File: src/rtl/alpu_cache_client.sv
// alpu_cache_client: requester-side controller for the ALPU operand cache port.
// Accepts one read/write request at a time, issues it to the cache with a
// bounded number of retries, and returns data/completion plus an error flag.
module alpu_cache_client #(
  parameter int unsigned DATA_WIDTH = 16,
  parameter int unsigned ADDR_WIDTH = 8,
  parameter int unsigned MAX_RETRY  = 4
) (
  input  logic                  clk,
  input  logic                  reset,
  input  logic                  req_valid_i,
  output logic                  req_ready_o,
  input  logic                  req_we_i,
  input  logic [ADDR_WIDTH-1:0] req_addr_i,
  input  logic [DATA_WIDTH-1:0] req_wdata_i,
  output logic                  rsp_valid_o,
  input  logic                  rsp_ready_i,
  output logic [DATA_WIDTH-1:0] rsp_rdata_o,
  output logic                  rsp_we_o,
  output logic                  rsp_err_o,
  output logic [ADDR_WIDTH-1:0] cache_addr_o,
  output logic [DATA_WIDTH-1:0] cache_wdata_o,
  output logic                  cache_ce_o,
  output logic                  cache_we_o,
  input  logic [DATA_WIDTH-1:0] cache_rdata_i,
  input  logic                  cache_rvalid_i,
  input  logic                  cache_wack_i,
  output logic [15:0]           stat_retry_o
);

  localparam int unsigned CW = $clog2(MAX_RETRY) + 1;
  localparam logic [CW-1:0] LAST_ATTEMPT = CW'(MAX_RETRY - 1);

  typedef enum logic [1:0] {
    IDLE  = 2'd0,
    ISSUE = 2'd1,
    RESP  = 2'd2
  } state_t;

  state_t                state;
  state_t                state_next;
  logic                  we;
  logic [ADDR_WIDTH-1:0] addr;
  logic [DATA_WIDTH-1:0] wdata;
  logic [DATA_WIDTH-1:0] rdata;
  logic                  err;
  logic [CW-1:0]         attempt;
  logic [15:0]           stat;

  logic accept;
  logic qual;
  logic hit;
  logic miss;
  logic give_up;

  // Handshake and qualifier decode; next-state selection
  always_comb begin
    state_next = state;
    accept     = (state == IDLE) && req_valid_i;
    qual       = we ? cache_wack_i : cache_rvalid_i;
    hit        = (state == ISSUE) && qual;
    miss       = (state == ISSUE) && !qual;
    give_up    = miss && (attempt == LAST_ATTEMPT);
    case (state)
      IDLE:    if (accept) state_next = ISSUE;
      ISSUE:   if (hit || give_up) state_next = RESP;
      RESP:    if (rsp_ready_i) state_next = IDLE;
      default: state_next = IDLE;
    endcase
  end

  // State register
  always_ff @(posedge clk or posedge reset) begin
    if (reset) state <= IDLE;
    else       state <= state_next;
  end

  // Request latch, attempt counter and response capture
  always_ff @(posedge clk or posedge reset) begin
    if (reset) begin
      we      <= 1'b0;
      addr    <= '0;
      wdata   <= '0;
      rdata   <= '0;
      err     <= 1'b0;
      attempt <= '0;
    end else if (accept) begin
      we      <= req_we_i;
      addr    <= req_addr_i;
      wdata   <= req_wdata_i;
      attempt <= '0;
    end else if (hit) begin
      rdata <= we ? '0 : cache_rdata_i;
      err   <= 1'b0;
    end else if (give_up) begin
      rdata <= '0;
      err   <= 1'b1;
    end else if (miss) begin
      attempt <= attempt + 1'b1;
    end
  end

  // Saturating count of refused attempts
  always_ff @(posedge clk or posedge reset) begin
    if (reset)                    stat <= '0;
    else if (miss && stat != '1)  stat <= stat + 16'd1;
  end

  // Outputs are decoded from registered state and holding fields only
  assign req_ready_o   = (state == IDLE);
  assign rsp_valid_o   = (state == RESP);
  assign rsp_rdata_o   = rdata;
  assign rsp_we_o      = we;
  assign rsp_err_o     = err;
  assign cache_ce_o    = (state == ISSUE);
  assign cache_we_o    = (state == ISSUE) && we;
  assign cache_addr_o  = addr;
  assign cache_wdata_o = wdata;
  assign stat_retry_o  = stat;

endmodule

File: config.mk
export PLATFORM = asap7
export DESIGN_NAME = alpu_cache_client
export DESIGN_NICKNAME = d
export VERILOG_FILES = /design/src/rtl/alpu_cache_client.sv
export SDC_FILE = /design/constraint.sdc
export NUM_CORES = 1
export LEC_CHECK = 0
export CAP_MARGIN = 20
export CORE_UTILIZATION = 67
export CORNER = BC
export DETAILED_ROUTE_END_ITERATION = 7
export DONT_BUFFER_PORTS = 1
export HOLD_SLACK_MARGIN = 12.0
export PLACE_DENSITY_LB_ADDON = 0.2
export SYNTH_ARGS = -nofsm -noshare
export SYNTH_HDL_FRONTEND = slang
export SYNTH_SLANG_ARGS = --single-unit
File: constraint.sdc
# times in ps, capacitances in fF
create_clock -name clk -period 556 [get_ports clk]
set_input_delay 55.6 -clock clk [delete_from_list [all_inputs] [get_ports clk]]
set_output_delay 55.6 -clock clk [all_outputs]
set_load 0.5 [all_outputs]
==> flow_summary.json, run 1 <==
{
  "run_status": "complete, no violations",
  "wire_per_inst_um": 1.95,
  "antenna_cells": 0,
  "die_w_um": 9.91,
  "htreeDepth": 3,
  "vias": 2912,
  "core_um2": 59.2,
  "final_cell_mix": "INVx1 (67), DFFASRHQNx1 (63), TIEHIx1 (63)",
  "root_buffer": "BUFx2",
  "clk_pin_slew_ps": 24,
  "drtAntennaViolNets": 0,
  "multiInputGateArea_um2": 14.1,
  "vdd_ir_drop_max_uv": 2770,
  "n_fill_cell": 249,
  "io-pin-count": 109,
  "max_clock_freq_ghz": 4.15,
  "port_buffers": 0,
  "setup_ws_ps": 315,
  "power_density_mw_per_mm2": 13400,
  "worst_ep_arrival_time_ps": 280,
  "finalSetupViolations": 0,
  "grt_pass1_wl_um": 1310,
  "worstHoldStart": "cache_rdata_i[8]",
  "hold_path_end": "rsp_rdata_o[8]",
  "drc": 0,
  "ctsLongestPathBuffers": 2,
  "crit_required_ps": 595,
  "grt_pass1_vias": 2700,
  "vias_per_cell": 6.60,
  "finalHoldViolations": 0,
  "ff2ff_setup_slack_ps": 315,
  "synth_cell_type_count": 28,
  "initial_core_util": 0.708,
  "wl_m3_um": 424,
  "drt-initial-drc-count": 58,
  "synth_warnings": 1,
  "hold_path_depth": 2,
  "maxCapViolCount": 0,
  "worstSetupStartpointType": "flop",
  "insertion_delay_ps": 44,
  "hpwl_um": 588,
  "num_rows": 28,
  "cts_buffers": 9,
  "m4_length_um": 114,
  "cp_max_fo": 28,
  "gp_congestion": 0.546,
  "syn_area_um2": 41.9,
  "dp_cells": 383,
  "synth_cells": 275,
  "syn_area_per_cell_um2": 0.152,
  "post-route-period-util": 0.434,
  "grt_start_max_net_pins": 64,
  "relSlewSlack": 0.373,
  "stdcell_count": 441,
  "p_total_w": 0.000675,
  "drive_gt1_frac": 0.273,
  "cts_sinks": 63,
  "grt_use_total": 0.107,
  "finalSetupTns_ps": 0,
  "fin_skew_ps": 3.45,
  "seq_area_um2": 23.9,
  "reg2reg_from": "state[1]",
  "reg2regPathDepth": 3,
  "ys_ff_latch": 63,
  "grt_overflow": 0,
  "area_growth_pct": 20.1,
  "crit_type": "flop to flop",
  "slew_viol_final": 0,
  "wl_m2_um": 246,
  "first_pass_iters": 3,
  "endpoint_kind": "flop",
  "hold_class": "input pin to flop",
  "post-cts-setup-buffer-count": 0,
  "worst_pin_slew_ps": 201,
  "tritoncts": "done",
  "synth-seq-area-share": 0.570,
  "rr_endpoint": "attempt[0]",
  "dpl_worst_slack_ps": 324,
  "final_common_cell": "INVx1",
  "dieHeight_um": 9.91,
  "final_util": 0.850,
  "leakage_nw": 21.4,
  "highest-signal-layer": "M5",
  "rsz0062_at_grt": "false",
  "timing.final.crit_period_ps": 241,
  "dieArea_um2": 98.2,
  "layout.nets": 428,
  "wirelength_um": 862
}
## area by class of cell
cell class                 instances  share of cell area
clock inverter                     1             0.00145
multi-input combinational        132               0.281
clock buffer                      14              0.0330
tie                               63              0.0548
sequential                        63               0.475
inverter                          69              0.0605
tap                               56              0.0324
timing repair buffer              43              0.0623
## metal layers
| layer | GRT usage | vias up |
|---|---|---|
| M4 | 0.0434 | 80 |
| M2 | 0.213 | 1539 |
| M1 | - | 1026 |
| M5 | 0.0586 | 0 |
| M7 | 0 | - |
| M6 | 0 | 0 |
| M3 | 0.215 | 267 |
## kinds of logic (layout without fill, tap and decap cells)
group	after synthesis	after routing	share of synthesized area
compound gates	80	80	0.200
buf+inv	79	127	0.0915
flops	63	63	0.570
simple gates	41	41	0.0936
xor+xnor	11	11	0.0442
other cells	1	63	0.00104
## power by group
group / internal (W) / total, W / switching (W)
sequential: 0.000249 / 0.000284 / 0.0000343
clock: 0.0000729 / 0.000132 / 0.0000591
combinational: 0.000122 / 0.000259 / 0.000137
total: 0.000445 / 0.000675 / 0.000230
## timing repair
action                    4_1_cts  5_1_grt
resized for setup               0        0
hold endpoints to repair       28       15
hold buffers                   28       15
## metrics by stage
stage / hold slack [ps] / instance area (um^2)
5_1_grt: 16.6 / 50.3
3_3_place_gp: 42.1 / 45.5
4_1_cts: 12.0 / 49.2
2_1_floorplan: 40.2 / 44.6
6_report: 19.4 / 50.3
3_5_place_dp: 42.9 / 45.5
## worst max-delay path, cell delays in order, from the launching register on
cell and delay [ps]:
DFFASRHQNx1 56, AND2x2 48, NAND2x1 69, OA211x2 57
## worst max-delay path by stage
stage                       to  cells after the start            start
3_3_place_gp        attempt[0]                      3         state[1]
2_1_floorplan  stat_retry_o[7]                      6  stat_retry_o[7]
6_report            attempt[0]                      3         state[1]
3_5_place_dp        attempt[0]                      3         state[1]
5_1_grt             attempt[0]                      3         state[1]
4_1_cts             attempt[0]                      3         state[1]
## registers in the layout, summed over array words and instances (netlist names)
name           cells
cache_wdata_o     16
rsp_err_o          1
stat_retry_o      16
state              2
rsp_rdata_o       16
cache_addr_o       8
rsp_we_o           1
attempt            3
## Yosys cell counts
master	instances	area [um^2]
AND2x2	3	0.262
AND3x1	7	0.612
AND3x2	2	0.204
AND4x2	3	0.350
AO21x1	27	2.36
AO21x2	1	0.102
AO22x1	16	2.10
AO32x1	1	0.117
AOI21x1	4	0.467
BUFx2	9	0.656
BUFx6f	1	0.146
DFFASRHQNx1	63	23.9
INVx1	68	2.97
INVx2	1	0.0583
NAND2x1	5	0.437
NOR2x1	6	0.525
OA211x2	1	0.117
OA21x2	27	2.76
OAI21x1	3	0.350
OR2x2	1	0.0875
OR3x1	4	0.350
OR3x4	1	0.131
OR4x1	6	0.612
OR4x2	1	0.117
OR5x1	2	0.233
TIEHIx1	1	0.0437
XNOR2x1	6	1.05
XNOR2x2	5	0.802
No activity file was read; power rests on OpenSTA's default activity.
==> inputs of run 2 (changes only) <==
--- a/config.mk
+++ b/config.mk
@@ -5,8 +5,9 @@
 export SDC_FILE = /design/constraint.sdc
 export NUM_CORES = 1
 export LEC_CHECK = 0
+export ABC_AREA = 1
 export CAP_MARGIN = 20
-export CORE_UTILIZATION = 67
+export CORE_UTILIZATION = 57
 export CORNER = BC
 export DETAILED_ROUTE_END_ITERATION = 7
 export DONT_BUFFER_PORTS = 1
==> constraint.sdc (replaced) <==
# times in ps, capacitances in fF
create_clock -name clk -period 200 [get_ports clk]
set_input_delay 20 -clock clk [delete_from_list [all_inputs] [get_ports clk]]
set_output_delay 20 -clock clk [all_outputs]
set_load 0.5 [all_outputs]
==> run 2 against run 1 <==
- setup slack got worse by 310 ps
- routed wire length rose by 33%
- design area rose by 32%
- fmax rose by 23%
- core utilization fell by 2.7 points
- worst hold slack got worse by 6.7 ps
- first-iteration DRC count fell by 19%
- non-clock buffer count rose by 136
- register-to-register slack got worse by 310 ps
- clock power rose to 2.8 times the previous value
- critical endpoint is now rsp_rdata_o[5]
==> flow_summary.json, run 2 <==
{
  "run_status": "complete, no violations",
  "yosys.area.top_type": "DFFASRHQNx1",
  "dieArea_um2": 124,
  "reg2reg_from": "rsp_we_o",
  "grt_pass1_wl_um": 1630,
  "crit_required_ps": 233,
  "ctsLongestPathBuffers": 2,
  "endpoint_kind": "flop",
  "synth_warnings": 1,
  "ff2ff_setup_slack_ps": 4,
  "vias_per_cell": 5.99,
  "drc": 0,
  "htreeDepth": 3,
  "clk_pin_slew_ps": 25,
  "grt_start_max_net_pins": 41,
  "syn_area_um2": 47.6,
  "initial_core_util": 0.589,
  "drtAntennaViolNets": 0,
  "area_growth_pct": 39.7,
  "io-pin-count": 109,
  "max_clock_freq_ghz": 5.11,
  "fin_area_um2": 66.5,
  "vdd_ir_drop_max_uv": 8470,
  "relSlewSlack": 0.716,
  "vias": 3911,
  "first_pass_iters": 4,
  "cts_buffers": 9,
  "num_rows": 33,
  "drive_gt1_frac": 0.385,
  "synth-main-ff-cell": "DFFASRHQNx1",
  "dieHeight_um": 11.1,
  "cp_max_fo": 10,
  "leakage_nw": 31.7,
  "maxCapViolCount": 0,
  "layout.nets": 630,
  "gp_congestion": 0.559,
  "finalHoldViolations": 0,
  "reg2regPathDepth": 9,
  "synth_cells": 342,
  "port_buffers": 0,
  "hpwl_um": 701,
  "wire_per_inst_um": 1.76,
  "die_w_um": 11.1,
  "netlist_top_cells_area": "DFFASRHQNx1 (50%), NOR2x1 (9.9%), AO21x1 (7.7%), INVx1 (6.2%), NAND2x1 (5.3%)",
  "dpl_worst_slack_ps": 16.5,
  "timing.final.crit_period_ps": 196,
  "final_common_cell": "BUFx2",
  "wirelength_um": 1150,
  "rr_endpoint": "rsp_rdata_o[5]",
  "synth_common_cells": "INVx1 (67), DFFASRHQNx1 (63), NOR2x1 (54)",
  "grt_pass1_vias": 3536,
  "fin_skew_ps": 4.14,
  "final_cell_mix": "BUFx2 (169), INVx1 (66), DFFASRHQNx1 (63), TIEHIx1 (63), NOR2x1 (54)",
  "yosys.area.top_type_share": 0.501,
  "hold_class": "input pin to flop",
  "setup_ws_ps": 4.37,
  "hold_path_end": "stat_retry_o[4]",
  "tritoncts": "done",
  "worstHoldStart": "cache_rvalid_i",
  "post_dp_cell_area_um2": 53.3,
  "async_flop_share": 1.00,
  "insertion_delay_ps": 45,
  "antenna_cells": 0,
  "syn_area_per_cell_um2": 0.139,
  "worstSetupStartpointType": "flop",
  "grt_use_total": 0.103,
  "finalSetupViolations": 0,
  "ys_ff_latch": 63,
  "crit_type": "flop to flop",
  "final_util": 0.823,
  "post-route-period-util": 0.978,
  "root_buffer": "BUFx2",
  "synth-seq-area-share": 0.501,
  "worst_pin_slew_ps": 91.0,
  "cts.repair.resized": 0,
  "cts_sinks": 63,
  "power_density_mw_per_mm2": 35500,
  "grt_overflow": 0,
  "slew_viol_final": 0,
  "drt-initial-drc-count": 47,
  "yosysMostFrequentCell": "INVx1",
  "synth_cell_type_count": 22,
  "core_um2": 80.8,
  "hold_path_depth": 6,
  "worst_ep_arrival_time_ps": 228,
  "fin_worst_hold_slack_ps": 12.7
}
==> run 2: changes by cell type after synthesis, moves of 6 or more <==
cell     delta
OA21x2     -24
AO21x1     +15
AND3x1     +13
AO22x1     -14
XNOR2x1     -6
XOR2x2      +9
OR4x1       -6
NAND2x2     +6
NAND2x1    +24
NOR2x1     +48
AOI21x1     +7
==> run 2: area by class of cell <==
class / instances / area, um^2
tap: 66 / 1.92
fill: 320 / 14.3
inverter: 70 / 3.15
clock buffer: 14 / 1.60
sequential: 63 / 23.9
timing repair buffer: 179 / 13.5
multi-input combinational: 197 / 19.6
clock inverter: 1 / 0.0875
tie: 63 / 2.76
==> run 2: worst max-delay path by stage <==
stage | startpoint | endpoint | slack, ps | cells after the start
floorplan | state[0] | stat_retry_o[10] | 6 | 8
global placement | state[1] | stat_retry_o[7] | 19 | 6
detailed placement | stat_retry_o[9] | stat_retry_o[9] | 17 | 7
CTS | rsp_we_o | rsp_rdata_o[6] | 8 | 9
global route | rsp_we_o | rsp_rdata_o[6] | -0.2 | 9
finish | rsp_we_o | rsp_rdata_o[5] | 4 | 9
==> run 2: power breakdown <==
| group | internal (W) | leakage (nW) | switching [W] | total (W) |
|---|---|---|---|---|
| registers | 0.000723 | 7.07 | 0.000144 | 0.000867 |
| clock network | 0.000192 | 1.34 | 0.000174 | 0.000366 |
| logic | 0.000565 | 23.3 | 0.000567 | 0.00113 |
==> run 2: through the flow <==
stage / TNS, ps / power, W / std cells
after floorplan: 0 / 0.00159 / 404
after global placement: 0 / 0.00170 / 479
after detailed placement: 0 / 0.00172 / 479
after CTS: 0 / 0.00230 / 595
after global routing: -0.180 / 0.00244 / 653
final: 0 / 0.00237 / 653
==> run 2: per-layer routing <==
| layer | wire (um) | up-vias | part of all wire | track usage |
|---|---|---|---|---|
| M3 | 585 | 353 | 0.51 | 0.219 |
| M1 | - | 1458 | - | - |
| M6 | 0 | 0 | 0 | 0 |
| M4 | 148 | 68 | 0.13 | 0.0428 |
| M7 | 0 | - | 0 | 0 |
| M5 | 53 | 0 | 0.046 | 0.0383 |
| M2 | 361 | 2032 | 0.31 | 0.202 |
==> run 2: kinds of logic (layout without fill, tap and decap cells) <==
| kind of cell | Yosys count | after routing | share of synthesized area |
|---|---|---|---|
| and+or+nand+nor | 122 | 122 | 0.244 |
| buffers and inverters | 81 | 264 | 0.0857 |
| AOI/OAI and AO/OA | 66 | 66 | 0.138 |
| DFF | 63 | 63 | 0.501 |
| xor gates and xnor gates | 9 | 9 | 0.0303 |
| other | 1 | 63 | 0.000918 |
==> run 2: critical path: stages, from the launching register on <==
cell         delay [ps]
DFFASRHQNx1          56
INVx2                 9
NAND2x1              15
NAND2x1              11
NOR2x1               11
BUFx3                20
AND3x1               20
BUFx2                13
AO21x1               11
BUFx2                14
==> run 2: what timing repair did <==
action / in CTS / in global routing
endpoints found under the hold margin: 68 / 31
hold buffers: 101 / 58
setup buffers: 0 / 0
